File: src/rtl/ccc_lock_supervisor.sv
`default_nettype none
// ============================================================================
// Module      : ccc_lock_supervisor
// Description : Qualifies CCC lock and GLB frequency, gates the fabric reset.
// Revision    : 1.0 - initial release
// ============================================================================
module ccc_lock_supervisor #(
    parameter int SYNC_STAGES        = 2,
    parameter int LOCK_STABLE_CYCLES = 1024,
    parameter int REF_WINDOW         = 256,
    parameter int EXP_EDGES          = 85,
    parameter int TOL                = 2,
    parameter int CNT_W              = 10
) (
    input  logic             FAB_CLK,
    input  logic             M2F_RESET_N,
    input  logic             FAB_LOCK,
    input  logic             GLB,
    input  logic             CLR_FAULT,
    output logic             FABRIC_RESET_N,
    output logic             READY,
    output logic             FAULT,
    output logic [CNT_W-1:0] LAST_EDGES,
    output logic [7:0]       LOSS_CNT,
    output logic [2:0]       STATE
);

    localparam int STAB_W = (LOCK_STABLE_CYCLES > 1) ? $clog2(LOCK_STABLE_CYCLES) : 1;
    localparam int WIN_W  = (REF_WINDOW > 1) ? $clog2(REF_WINDOW) : 1;

    localparam logic [STAB_W-1:0] c_stab_last = STAB_W'(LOCK_STABLE_CYCLES - 1);
    localparam logic [WIN_W-1:0]  c_win_last  = WIN_W'(REF_WINDOW - 1);
    localparam logic [CNT_W-1:0]  c_exp       = CNT_W'(EXP_EDGES);
    localparam logic [CNT_W-1:0]  c_tol       = CNT_W'(TOL);

    typedef enum logic [2:0] {
        S_WAIT_LOCK = 3'd0,
        S_STABLE    = 3'd1,
        S_MEASURE   = 3'd2,
        S_RUN       = 3'd3,
        S_FAULT     = 3'd4
    } state_t;

    state_t                  r_state;
    state_t                  w_next;
    logic [SYNC_STAGES-1:0]  r_lock_sync;
    logic [SYNC_STAGES-1:0]  r_glb_sync;
    logic                    r_glb_d;
    logic [STAB_W-1:0]       r_stab_cnt;
    logic [WIN_W-1:0]        r_win_cnt;
    logic [CNT_W-1:0]        r_edge_cnt;

    logic                    w_lock_s;
    logic                    w_glb_s;
    logic                    w_rise;
    logic                    w_windowing;
    logic                    w_win_end;
    logic [CNT_W-1:0]        w_total;
    logic [CNT_W-1:0]        w_diff;
    logic                    w_pass;

    assign w_lock_s    = r_lock_sync[SYNC_STAGES-1];
    assign w_glb_s     = r_glb_sync[SYNC_STAGES-1];
    assign w_rise      = w_glb_s & ~r_glb_d;
    assign w_windowing = (r_state == S_MEASURE) || (r_state == S_RUN);
    assign w_win_end   = w_windowing && (r_win_cnt == c_win_last);

    // Running count including this cycle's rise; saturates rather than wrapping.
    assign w_total = (&r_edge_cnt) ? r_edge_cnt : (r_edge_cnt + CNT_W'(w_rise));
    assign w_diff  = (w_total >= c_exp) ? (w_total - c_exp) : (c_exp - w_total);
    assign w_pass  = (w_diff <= c_tol);

    always_comb begin
        w_next = r_state;
        case (r_state)
            S_WAIT_LOCK: if (w_lock_s) w_next = S_STABLE;
            S_STABLE: begin
                if (!w_lock_s)                      w_next = S_WAIT_LOCK;
                else if (r_stab_cnt == c_stab_last) w_next = S_MEASURE;
            end
            S_MEASURE: begin
                if (!w_lock_s)      w_next = S_WAIT_LOCK;
                else if (w_win_end) w_next = w_pass ? S_RUN : S_FAULT;
            end
            S_RUN: begin
                if (!w_lock_s)                 w_next = S_WAIT_LOCK;
                else if (w_win_end && !w_pass) w_next = S_FAULT;
            end
            S_FAULT:     if (CLR_FAULT) w_next = S_WAIT_LOCK;
            default:     w_next = S_WAIT_LOCK;
        endcase
    end

    always_ff @(posedge FAB_CLK or negedge M2F_RESET_N) begin
        if (!M2F_RESET_N) begin
            r_state        <= S_WAIT_LOCK;
            r_lock_sync    <= '0;
            r_glb_sync     <= '0;
            r_glb_d        <= 1'b0;
            r_stab_cnt     <= '0;
            r_win_cnt      <= '0;
            r_edge_cnt     <= '0;
            FABRIC_RESET_N <= 1'b0;
            READY          <= 1'b0;
            FAULT          <= 1'b0;
            LAST_EDGES     <= '0;
            LOSS_CNT       <= '0;
        end else begin
            r_lock_sync    <= {r_lock_sync[SYNC_STAGES-2:0], FAB_LOCK};
            r_glb_sync     <= {r_glb_sync[SYNC_STAGES-2:0], GLB};
            r_glb_d        <= w_glb_s;
            r_state        <= w_next;
            FABRIC_RESET_N <= (w_next == S_RUN);
            READY          <= (w_next == S_RUN);
            FAULT          <= (w_next == S_FAULT);

            if (r_state == S_STABLE) r_stab_cnt <= r_stab_cnt + STAB_W'(1);
            else                     r_stab_cnt <= '0;

            // Windows run back-to-back; LAST_EDGES updates even when lock loss wins.
            if (w_win_end) begin
                LAST_EDGES <= w_total;
                r_win_cnt  <= '0;
                r_edge_cnt <= '0;
            end else if (w_windowing) begin
                r_win_cnt  <= r_win_cnt + WIN_W'(1);
                r_edge_cnt <= w_total;
            end else begin
                r_win_cnt  <= '0;
                r_edge_cnt <= '0;
            end

            if ((r_state == S_RUN) && !w_lock_s && (LOSS_CNT != 8'hFF))
                LOSS_CNT <= LOSS_CNT + 8'd1;
        end
    end

    assign STATE = r_state;

endmodule
`default_nettype wire

File: config.mk
export PLATFORM = ihp-sg13g2
export DESIGN_NAME = ccc_lock_supervisor
export DESIGN_NICKNAME = d
export VERILOG_FILES = /design/src/rtl/ccc_lock_supervisor.sv
export SDC_FILE = /design/constraint.sdc
export NUM_CORES = 1
export LEC_CHECK = 0
export BUFFER_PORTS_ARGS = -buffer_cell sg13g2_buf_4
export CAP_MARGIN = 20
export CORE_AREA = 20 20 121 124
export DETAILED_ROUTE_END_ITERATION = 8
export DIE_AREA = 0 0 141 144
export PLACE_DENSITY = 0.7
export SYNTH_ARGS = -nofsm -noshare
export SYNTH_HDL_FRONTEND = slang
export SYNTH_SLANG_ARGS = --single-unit
File: constraint.sdc
create_clock -name FAB_CLK -period 3.4 [get_ports FAB_CLK]
set_clock_uncertainty 0.15 [all_clocks]
set_input_delay 0.17 -clock FAB_CLK [delete_from_list [all_inputs] [get_ports FAB_CLK]]
set_output_delay 0.17 -clock FAB_CLK [all_outputs]
set_load 0.1 [all_outputs]
# Word-level counts from Yosys, hierarchy flattened
# Index checks and enable logic that the tools add are counted.
[word_totals]
ff_bits = 56
in_bits = 5
ram_bits = 0
memories = 0
latchBits = 0
romBits = 0
[classes]
n_reduce_logical = 9
div = 0
bitwise_logic = 2
muxes = 17
mul = 0
n_shift = 0
addsub = 6
eq_ne = 9
n_lt_le_gt_ge = 2
[op_table]
columns = ["cell", "count"]
rows = [
  ["$mux W10", 5],
  ["$mux W3", 9],
  ["$add A8 B1 Y8 const B", 2],
  ["$mux W8", 2],
  ["$pmux W3 S5", 1],
  ["$add A10 B1 Y10", 1],
  ["$add A10 B1 Y10 const B", 1],
  ["$eq A10 B10 Y1 const B", 1],
  ["$ge A10 B7 Y1 const B", 1],
  ["$le A10 B2 Y1 const B", 1],
  ["$reduce_and A10 Y1", 1],
  ["$sub A10 B7 Y10 const B", 1],
  ["$sub A7 B10 Y10 const A", 1],
  ["$eq A3 B2 Y1 const B", 3],
  ["$eq A8 B8 Y1 const B", 1],
  ["$ne A8 B8 Y1 const B", 1],
  ["$eq A3 B3 Y1 const B", 2],
  ["$logic_and A1 B1 Y1", 4],
  ["$eq A3 B1 Y1 const B", 1],
  ["$logic_not A3 Y1", 1],
  ["$logic_not A1 Y1", 2],
  ["$and A1 B1 Y1", 1],
  ["$logic_or A1 B1 Y1", 1],
  ["$not A1 Y1", 1],
]

# Depth between registers and ports, before layout
# Gate-level depths: netlist (run 1).
[logic_depth]
ltp_word = 13
depth_mapped = 10
ltp_nobuf = 8

# Least setup slack after synthesis (run 1)
# No wires, ideal clock.
[synth_path]
kind = "reg2reg"
startpoint = "register r_edge_cnt[1]"
endpoint = "register r_state[1], in the netlist STATE[1]"
path_stages_with_launch = 10
synth_period_minus_slack_ns = 1.706
path_slack_ns = 1.694
setup_ns = 0.139
arrival_time_ns = 1.417
path_cell_list = "dfrbpq_1 buf_8 nand3_1 nor4_2 mux2_2 nor4_1 nor3_1 nor3_2 nand2_2 a221oi_1"
[synth_between]
elab_chain_len = 10
elab_cells_between_ends = 16
classes_between = "3 x add/sub; 2 x order compare; 8 x mux; 3 x reduce/logical"
[synth_lines]
columns = ["element", "line", "source"]
rows = [
  ["start: declaration", "51", "logic [CNT_W-1:0] r_edge_cnt;"],
  ["start signal: assignment", "127", "r_edge_cnt <= w_total;"],
  ["$add A10 B1 Y10 / $reduce_and A10 Y1 (equally long branches)", "69", "assign w_total = (&r_edge_cnt) ? r_edge_cnt : (r_edge_cnt + CNT_W'(w_rise));"],
  ["$mux W10 (*)", "69", ""],
  ["$sub A7 B10 Y10, or another cell as far along", "70", "assign w_diff = (w_total >= c_exp) ? (w_total - c_exp) : (c_exp - w_total);"],
  ["$mux W10 (*)", "70", ""],
  ["$le A10 B2 Y1 (*)", "71", "assign w_pass = (w_diff <= c_tol);"],
  ["$logic_not A1 Y1", "87", "else if (w_win_end && !w_pass) w_next = S_FAULT;"],
  ["$logic_and A1 B1 Y1", "87", ""],
  ["$mux W3", "87", ""],
  ["$mux W3", "86", "if (!w_lock_s) w_next = S_WAIT_LOCK;"],
  ["$pmux W3 S5 (*)", "75", "case (r_state)"],
  ["net w_next[1]", "45", "state_t w_next;"],
  ["end signal: assignment", "112", "r_state <= w_next;"],
  ["end: declaration", "44", "state_t r_state;"],
]
# Mark *: on every way through the listed nets, which the timed path passes. The rest lies on a longest branch.
# A chain may end at the register's enable or synchronous reset.

# Final worst setup path (run 1)
[layout_path]
startpoint = "register r_edge_cnt[0]"
endpoint = "register r_state[1], in the netlist STATE[1]"
# The elaborated chain is that of the path after synthesis.

==> results of run 1 <==
## placed cells by master (no fill, tap or decap), types with 10 or more instances in the layout
cell type | synthesis | final
nand2_1 | 22 | 22
nor2_1 | 40 | 40
nand3_1 | 11 | 11
buf_1 | 3 | 17
nor3_1 | 10 | 10
buf_4 | 0 | 37
o21ai_1 | 15 | 15
xnor2_1 | 16 | 16
inv_1 | 13 | 14
dfrbpq_1 | 55 | 55
## through the flow
stage,hold slack [ns],power [mW],area (um2),utilization (%),instances
after global placement,0.0344,0.913,5400,54.5,315
after floorplan,0.0336,0.899,4970,-,278
final,0.0206,1.13,5580,56.4,328
after global routing,0.00441,1.16,5580,56.4,328
after CTS,0.0148,1.14,5580,56.4,328
after detailed placement,0.0342,0.913,5400,54.5,315
## worst max-delay path: cells and delay by family (launching register included)
| family | cells | cell delay, ns |
|---|---|---|
| flops | 1 | 0.22 |
| buf+inv | 2 | 0.33 |
| compound gates | 3 | 0.52 |
| simple gates | 5 | 0.64 |
## kinds of logic (layout without fill, tap and decap cells)
group	Yosys count	after routing	share of synthesized area [%]
AND/OR/NAND/NOR	133	133	24.3
flip-flops	55	55	54.3
AO/OA/AOI/OAI	34	34	7.09
XOR/XNOR	25	25	7.31
buffers and inverters	21	71	3.36
multiplexers	10	10	3.69
## what timing repair did
action	in CTS	in global routing
hold endpoints to repair	4	0
hold buffers	3	0
setup buffers	0	0
endpoints found under the setup margin	0	0
## per-layer routing
metal / up-vias / wire [um] / share of wire (%) / global-route usage (%)
Metal5: - / 0 / 0 / 0
Metal4: 0 / 159 / 2.0 / 0
Metal3: 32 / 3170 / 41 / 8.16
Metal2: 881 / 4430 / 57 / 14.0
Metal1: 1099 / - / - / -
## where the power goes
group,total [mW],internal [mW],switching [mW]
logic,0.0240,0.00912,0.0149
registers,0.879,0.876,0.00349
clock network,0.225,0.0984,0.127
total,1.13,0.983,0.145
## area by class of cell
| class | instances | area (um2) | area share, % |
|---|---|---|---|
| Multi-Input combinational cell | 202 | 2100 | 37.7 |
| Timing Repair Buffer | 48 | 579 | 10.4 |
| Sequential cell | 55 | 2690 | 48.2 |
| Clock inverter | 1 | 5.44 | 0.0975 |
| Clock buffer | 9 | 131 | 2.34 |
| Inverter | 13 | 70.8 | 1.27 |
## worst min path at each step
stage	endpoint	slack, ns	depth (start not counted)
after floorplan	r_glb_sync[1]	0.03	0
after global placement	r_lock_sync[1]	0.03	0
after detailed placement	r_lock_sync[1]	0.03	0
after CTS	FAULT	0.01	3
after global routing	FAULT	0.004	3
final	FAULT	0.02	3
## sequential cells by signal, indices dropped and copies added, names as in the netlist
register	cells
FAULT	1
LAST_EDGES	10
LOSS_CNT	8
READY	1
STATE	2
r_edge_cnt	10
r_glb_d	1
r_glb_sync	2
r_lock_sync	2
r_stab_cnt	10
r_win_cnt	8
==> impl_metrics.xml, run 1 <==
<?xml version="1.0" encoding="UTF-8"?>
<metrics>
  <group name="setup_path">
    <metric name="rr_endpoint" unit="">STATE[1]</metric>
    <metric name="cp_max_fo" unit="">8</metric>
    <metric name="crit_path_cell_trace" unit="">nand3b_1 &gt; buf_1 &gt; buf_1 &gt; a21o_1 &gt; a221oi_1 &gt; and3_1 &gt; nor3_1 &gt; nor3_2 &gt; nand2_2 &gt; a221oi_1</metric>
    <metric name="cp-end-kind" unit="">register</metric>
    <metric name="timing.critical_path.slowest_cell_delay" unit="ns">0.23</metric>
    <metric name="critical-path-slowest-cell" unit="">a221oi_1</metric>
    <metric name="cp-endpoint" unit="">STATE[1]</metric>
    <metric name="worstRegToRegCells" unit="">10</metric>
    <metric name="critical_path_arrival" unit="ns">1.95</metric>
    <metric name="critPathRequiredTime" unit="ns">3.34</metric>
    <metric name="worst_setup_path_start_kind" unit="">register</metric>
    <metric name="r2r_slack" unit="ns">1.39</metric>
    <metric name="r2r_start" unit="">r_edge_cnt[0]</metric>
    <metric name="timing.setup.critical_path_class" unit="">reg -&gt; reg</metric>
    <metric name="cp-startpoint" unit="">r_edge_cnt[0]</metric>
  </group>
  <group name="logic_synthesis">
    <metric name="synth_seq_area_share" unit="%">54.3</metric>
    <metric name="yosys-top-cells-count" unit="">55 x dfrbpq_1, 40 x nor2_1, 22 x nand2_1</metric>
    <metric name="post_synth_inst_count" unit="">278</metric>
    <metric name="syn_area" unit="um2">4970</metric>
    <metric name="syn_nets" unit="">283</metric>
    <metric name="synth-warning-count" unit="">1</metric>
    <metric name="synthTopCellsByArea" unit="">dfrbpq_1 54%, nor2_1 5.8%, xnor2_1 4.7%</metric>
    <metric name="synth_most_common_cell" unit="">dfrbpq_1</metric>
    <metric name="synth_top_cell_area_share" unit="%">54.3</metric>
    <metric name="postSynthRegisterBits" unit="">55</metric>
    <metric name="synth_cell_types" unit="">32</metric>
    <metric name="synth_top_area_cell" unit="">dfrbpq_1</metric>
    <metric name="synth_top_flop_cell" unit="">dfrbpq_1</metric>
    <metric name="postSynthAreaPerCell" unit="um2">17.9</metric>
  </group>
  <group name="cts">
    <metric name="clock-sinks" unit="">55</metric>
    <metric name="cts.root.buffer_cell" unit="">buf_4</metric>
    <metric name="clk-insertion-delay-late" unit="ns">0.23</metric>
    <metric name="cts_repair_resize_count" unit="">0</metric>
    <metric name="ctsLongestPathBuffers" unit="">2</metric>
    <metric name="cts_max_level" unit="">3</metric>
    <metric name="cts_buffers" unit="">9</metric>
    <metric name="clk_transition_reported_paths" unit="ns">0.05</metric>
    <metric name="cts_tree" unit="">done</metric>
  </group>
  <group name="detailed_routing">
    <metric name="first_pass_iters" unit="">4</metric>
    <metric name="ant_nets" unit="">0</metric>
    <metric name="route.vias.total" unit="">2012</metric>
    <metric name="route.detailed.drc" unit="">0</metric>
    <metric name="wl" unit="um">7760</metric>
    <metric name="routed_wire_length_per_instance" unit="um">23.7</metric>
    <metric name="drt_iter0_markers" unit="">98</metric>
    <metric name="post_drt_via_cell_ratio" unit="">6.13</metric>
  </group>
  <group name="timing">
    <metric name="maxSlewHeadroom" unit="%">87.3</metric>
    <metric name="pins_over_their_fanout_limit" unit="">0</metric>
    <metric name="totalNegativeSetupSlack" unit="ns">0</metric>
    <metric name="clock.fmax" unit="MHz">497</metric>
    <metric name="unrepaired_setup_endpoints_after_global_routing" unit="">no</metric>
    <metric name="report.final.slew_viol_count" unit="">0</metric>
    <metric name="worst_slew_pin_slew" unit="ns">0.319</metric>
    <metric name="fin_crit" unit="ns">2.01</metric>
    <metric name="fin_crit_sh" unit="%">59.1</metric>
    <metric name="setup-violations-final" unit="">0</metric>
    <metric name="fin_ws" unit="ns">1.39</metric>
    <metric name="hold_violations" unit="">0</metric>
  </group>
  <group name="global_routing">
    <metric name="grt_max_degree" unit="">9</metric>
    <metric name="overall_overflow_remaining_after_global_route" unit="">0</metric>
    <metric name="antenna_found_initial" unit="">0</metric>
    <metric name="grtUsageTotal" unit="%">5.38</metric>
    <metric name="first_global_vias" unit="">2065</metric>
    <metric name="grt_pass1_wl" unit="um">12400</metric>
  </group>
  <group name="cells_and_area">
    <metric name="fin_nets" unit="">334</metric>
    <metric name="n_fill_cell" unit="">540</metric>
    <metric name="syn2layout_area_growth" unit="%">12.5</metric>
    <metric name="insertedDiodeCount" unit="">0</metric>
    <metric name="drive_gt1_share" unit="%">13.4</metric>
  </group>
  <group name="worst_hold_path">
    <metric name="hp-class" unit="">in -&gt; reg</metric>
    <metric name="min_from" unit="">CLR_FAULT</metric>
  </group>
  <group name="floorplan">
    <metric name="tapcell.inserted" unit="">0</metric>
    <metric name="placementRows" unit="">26</metric>
    <metric name="design.core.area" unit="um2">9910</metric>
    <metric name="initial_utilization" unit="%">50.1</metric>
    <metric name="die_footprint" unit="um2">20300</metric>
    <metric name="die_height" unit="um">144</metric>
    <metric name="number_of_placed_i_o_pins" unit="">29</metric>
    <metric name="die_w" unit="um">141</metric>
  </group>
  <group name="placement">
    <metric name="routability_congestion_estimate_from_global_placement" unit="">0.490</metric>
    <metric name="post-dp-hpwl" unit="um">6090</metric>
    <metric name="place_worst_setup_slack" unit="ns">1.39</metric>
    <metric name="port-buffer-count" unit="">28</metric>
  </group>
  <group name="power_and_ir_drop">
    <metric name="power_density" unit="nW/um2">202</metric>
    <metric name="leakagePower" unit="nW">297</metric>
    <metric name="ir_worst_vdd" unit="uV">1650</metric>
  </group>
  <group name="run">
    <metric name="maxCapViolCount" unit="">0</metric>
  </group>
  <group name="run_status">
    <metric name="run_status" unit="">complete, no violations</metric>
  </group>
</metrics>
No activity file was read; power rests on OpenSTA's default activity.
==> run 2: changes to the inputs <==
--- a/config.mk
+++ b/config.mk
@@ -5,12 +5,13 @@
 export SDC_FILE = /design/constraint.sdc
 export NUM_CORES = 1
 export LEC_CHECK = 0
+export ABC_AREA = 1
 export BUFFER_PORTS_ARGS = -buffer_cell sg13g2_buf_4
 export CAP_MARGIN = 20
-export CORE_AREA = 20 20 121 124
+export CORE_AREA = 20 20 119 122
 export DETAILED_ROUTE_END_ITERATION = 8
-export DIE_AREA = 0 0 141 144
-export PLACE_DENSITY = 0.7
+export DIE_AREA = 0 0 139 142
+export PLACE_DENSITY = 0.73
 export SYNTH_ARGS = -nofsm -noshare
 export SYNTH_HDL_FRONTEND = slang
 export SYNTH_SLANG_ARGS = --single-unit
==> constraint.sdc (replaced) <==
create_clock -name FAB_CLK -period 1.7 [get_ports FAB_CLK]
set_clock_uncertainty 0.15 [all_clocks]
set_input_delay 0.085 -clock FAB_CLK [delete_from_list [all_inputs] [get_ports FAB_CLK]]
set_output_delay 0.085 -clock FAB_CLK [all_outputs]
set_load 0.1 [all_outputs]
==> run 2 against run 1 <==
The run now ends with setup timing unresolved. Total power increased by 110%. Largest power group unchanged. Wire length increased by 2.8%. Final cell count increased by 29%. Non-clock buffer count increased by 57. Global-route usage increased by 0.37 points. Hold slack improved by 0.027 ns. Critical path type unchanged. Critical path depth increased by 6. Sequential power increased by 100%.
==> impl_metrics.xml, run 2 <==
<?xml version="1.0" encoding="UTF-8"?>
<metrics>
  <group name="run_status">
    <metric name="run_status" unit="">finished, violations left</metric>
    <metric name="violations" unit="">setup timing</metric>
  </group>
  <group name="timing">
    <metric name="unrepaired_setup_endpoints_after_global_routing" unit="">yes</metric>
    <metric name="pins_over_their_fanout_limit" unit="">0</metric>
    <metric name="clock.fmax" unit="MHz">540</metric>
    <metric name="maxSlewHeadroom" unit="%">90.9</metric>
    <metric name="hold_violations" unit="">0</metric>
    <metric name="fin_crit" unit="ns">1.85</metric>
    <metric name="setup-violations-final" unit="">4</metric>
    <metric name="fin_ws" unit="ns">-0.153</metric>
    <metric name="fin_crit_sh" unit="%">109</metric>
    <metric name="report.final.slew_viol_count" unit="">0</metric>
    <metric name="worst_slew_pin_slew" unit="ns">0.227</metric>
  </group>
  <group name="placement">
    <metric name="routability_congestion_estimate_from_global_placement" unit="">0.510</metric>
    <metric name="post-dp-hpwl" unit="um">6230</metric>
    <metric name="port-buffer-count" unit="">28</metric>
    <metric name="place_worst_setup_slack" unit="ns">-0.124</metric>
  </group>
  <group name="power_and_ir_drop">
    <metric name="clock_power_share" unit="%">21.8</metric>
    <metric name="power_density" unit="nW/um2">387</metric>
    <metric name="power_switching" unit="uW">317</metric>
    <metric name="share_comb_of_total_power" unit="%">2.7</metric>
    <metric name="ir_worst_vdd" unit="uV">5030</metric>
    <metric name="sw_frac_of_total" unit="%">13.6</metric>
    <metric name="leakagePower" unit="nW">261</metric>
    <metric name="seq_power_share" unit="%">75.5</metric>
    <metric name="int_pwr" unit="mW">2.01</metric>
  </group>
  <group name="logic_synthesis">
    <metric name="synth_top_cell_area_share" unit="%">56.5</metric>
    <metric name="synth_top_area_cell" unit="">dfrbpq_1</metric>
    <metric name="synth-warning-count" unit="">1</metric>
    <metric name="yosys-top-cells-count" unit="">56 x nand2_1, 55 x dfrbpq_1, 47 x inv_1</metric>
    <metric name="synth_most_common_cell" unit="">nand2_1</metric>
    <metric name="syn_area" unit="um2">4770</metric>
    <metric name="post_synth_inst_count" unit="">308</metric>
    <metric name="synth_top_flop_cell" unit="">dfrbpq_1</metric>
    <metric name="synthTopCellsByArea" unit="">dfrbpq_1 57%, nand2_1 8.5%, nor2_1 6.7%</metric>
    <metric name="synth_seq_area_share" unit="%">56.5</metric>
    <metric name="syn_nets" unit="">313</metric>
    <metric name="synth_cell_types" unit="">26</metric>
    <metric name="postSynthRegisterBits" unit="">55</metric>
    <metric name="postSynthAreaPerCell" unit="um2">15.5</metric>
  </group>
  <group name="setup_path">
    <metric name="critical_path.most_common_cell" unit="">nand2_2</metric>
    <metric name="crit_path_cell_trace" unit="">nand2_2 &gt; nor2_2 &gt; nand3_1 &gt; a21oi_2 &gt; nand2_2 &gt; nand2_2 &gt; nand3_1 &gt; nand2_2 &gt; nand4_1 &gt; buf_1 &gt; nand3_1 &gt; nand2_1 &gt; nand3_1 &gt; nand2_2 &gt; buf_1 &gt; o21ai_1</metric>
    <metric name="worst_setup_path_start_kind" unit="">register</metric>
    <metric name="timing.critical_path.slowest_cell_delay" unit="ns">0.21</metric>
    <metric name="cp_max_fo" unit="">4</metric>
    <metric name="critPathRequiredTime" unit="ns">1.66</metric>
    <metric name="cp-end-kind" unit="">register</metric>
    <metric name="critical_path_arrival" unit="ns">1.81</metric>
    <metric name="timing.setup.critical_path_class" unit="">reg -&gt; reg</metric>
    <metric name="critical-path-slowest-cell" unit="">dfrbpq_2</metric>
  </group>
  <group name="global_routing">
    <metric name="grt_max_degree" unit="">9</metric>
    <metric name="antenna_found_initial" unit="">0</metric>
    <metric name="grt_pass1_wl" unit="um">13000</metric>
    <metric name="grtUsageTotal" unit="%">5.75</metric>
    <metric name="first_global_vias" unit="">2263</metric>
    <metric name="overall_overflow_remaining_after_global_route" unit="">0</metric>
  </group>
  <group name="detailed_routing">
    <metric name="routed_wire_length_per_instance" unit="um">18.8</metric>
    <metric name="first_pass_iters" unit="">4</metric>
    <metric name="drt_iter0_markers" unit="">143</metric>
    <metric name="post_drt_via_cell_ratio" unit="">5.28</metric>
    <metric name="wl" unit="um">7980</metric>
    <metric name="route.vias.total" unit="">2240</metric>
    <metric name="route.detailed.drc" unit="">0</metric>
    <metric name="ant_nets" unit="">0</metric>
  </group>
  <group name="cts">
    <metric name="ctsLongestPathBuffers" unit="">2</metric>
    <metric name="clock-sinks" unit="">55</metric>
    <metric name="cts_max_level" unit="">3</metric>
    <metric name="clk-insertion-delay-late" unit="ns">0.24</metric>
    <metric name="clk_transition_reported_paths" unit="ns">0.05</metric>
    <metric name="cts_tree" unit="">done</metric>
    <metric name="cts_buffers" unit="">9</metric>
    <metric name="cts.root.buffer_cell" unit="">buf_4</metric>
  </group>
  <group name="floorplan">
    <metric name="placementRows" unit="">26</metric>
    <metric name="die_footprint" unit="um2">19700</metric>
    <metric name="design.core.area" unit="um2">9670</metric>
    <metric name="initial_utilization" unit="%">49.3</metric>
    <metric name="die_height" unit="um">142</metric>
    <metric name="number_of_placed_i_o_pins" unit="">29</metric>
    <metric name="die_w" unit="um">139</metric>
    <metric name="tapcell.inserted" unit="">0</metric>
  </group>
  <group name="cells_and_area">
    <metric name="insertedDiodeCount" unit="">0</metric>
    <metric name="syn2layout_area_growth" unit="%">26.1</metric>
    <metric name="layout.core_utilization" unit="%">62.2</metric>
    <metric name="drive_gt1_share" unit="%">22.2</metric>
    <metric name="top_regs" unit="">LAST_EDGES: 10 flops, r_edge_cnt: 10 flops, r_stab_cnt: 10 flops</metric>
    <metric name="fin_nets" unit="">424</metric>
    <metric name="final_common_cell" unit="">buf_1</metric>
    <metric name="layout.cells.most_common_list" unit="">70 x buf_1, 46 x dfrbpq_1, 43 x inv_1, 43 x nand2_1, 42 x nor2_1</metric>
  </group>
  <group name="run">
    <metric name="maxCapViolCount" unit="">0</metric>
  </group>
  <group name="worst_hold_path">
    <metric name="hp-class" unit="">reg -&gt; reg</metric>
  </group>
</metrics>
## run 2: cell types whose count changed in the layout (fill, tap and decap cells not counted), moves of 8 or more
cell / previous run / this run
nand2_1: 22 / 43
dfrbpq_2: 0 / 9
nor3_1: 10 / 19
buf_1: 17 / 70
buf_2: 0 / 8
and2_1: 8 / 0
inv_1: 14 / 43
nand2_2: 1 / 22
dfrbpq_1: 55 / 46
xnor2_1: 16 / 8
## run 2: worst paths after layout
kind / depth (start not counted) / end / from / slack [ns]
min in group asynchronous: 2 / r_win_cnt[7] / M2F_RESET_N / 0.28
worst min-delay path: 0 / r_glb_sync[1] / r_glb_sync[0] / 0.05
worst min register to register: 0 / r_glb_sync[1] / r_glb_sync[0] / 0.05
worst max register to register: 16 / FAULT / r_edge_cnt[0] / -0.15
max in group asynchronous: 4 / LOSS_CNT[1] / M2F_RESET_N / 0.65
worst max-delay path: 16 / FAULT / r_edge_cnt[0] / -0.15
## run 2: routing by layer
layer	track usage, %	wire length, um	vias to the layer above
Metal2	16.1	4640	966
Metal3	7.89	3040	45
Metal1	-	-	1229
Metal4	0.194	301	0
Metal5	0	0	-
## run 2: cell type report
type / count / area (um2)
Clock buffer: 15 / 174
Multi-Input combinational cell: 200 / 1830
Fill cell: 514 / 3660
Sequential cell: 55 / 2710
Clock inverter: 1 / 5.44
Inverter: 48 / 272
Timing Repair Buffer: 105 / 1020
## run 2: repair_timing
item / in CTS / in global routing
setup buffers: 7 / 7
pin swaps: 11 / 15
hold buffers: 4 / 0
resized for setup: 13 / 18
hold endpoints to repair: 9 / 0
endpoints found under the setup margin: 4 / 25
## run 2: logic make-up after synthesis
logic type,synth area share [%]
mux,0.761
xor+xnor,3.04
buf+inv,6.43
flops,56.5
simple gates,27.4
compound gates,5.82
## run 2: through the flow
step                hold slack [ns]  cell area, um2  total power, mW  cells  TNS (ns)
finish                       0.0478            6010             2.33    424    -0.505
global route                 0.0585            6010             2.40    424     -1.60
floorplan                   -0.0328            4770             1.80    308         0
global placement             0.0271            5570             1.84    390    -0.167
CTS                          0.0485            5910             2.34    417    -0.309
detailed placement           0.0274            5570             1.84    390    -0.373
## run 2: power by group through the flow
stage / Clock [mW] / Combinational, mW / Sequential (mW)
finish: 0.509 / 0.0628 / 1.76
global route: 0.574 / 0.0687 / 1.75
CTS: 0.525 / 0.0624 / 1.75
detailed placement: 0 / 0.0552 / 1.78
global placement: 0 / 0.0545 / 1.78
floorplan: 0 / 0.0143 / 1.79
## run 2: critical path: cells and delay by family, from the launching register on
family	cells	cell delay [ns]
AND/OR/NAND/NOR	12	0.99
flip-flops	1	0.21
buffers and inverters	2	0.18
AO/OA/AOI/OAI	2	0.20
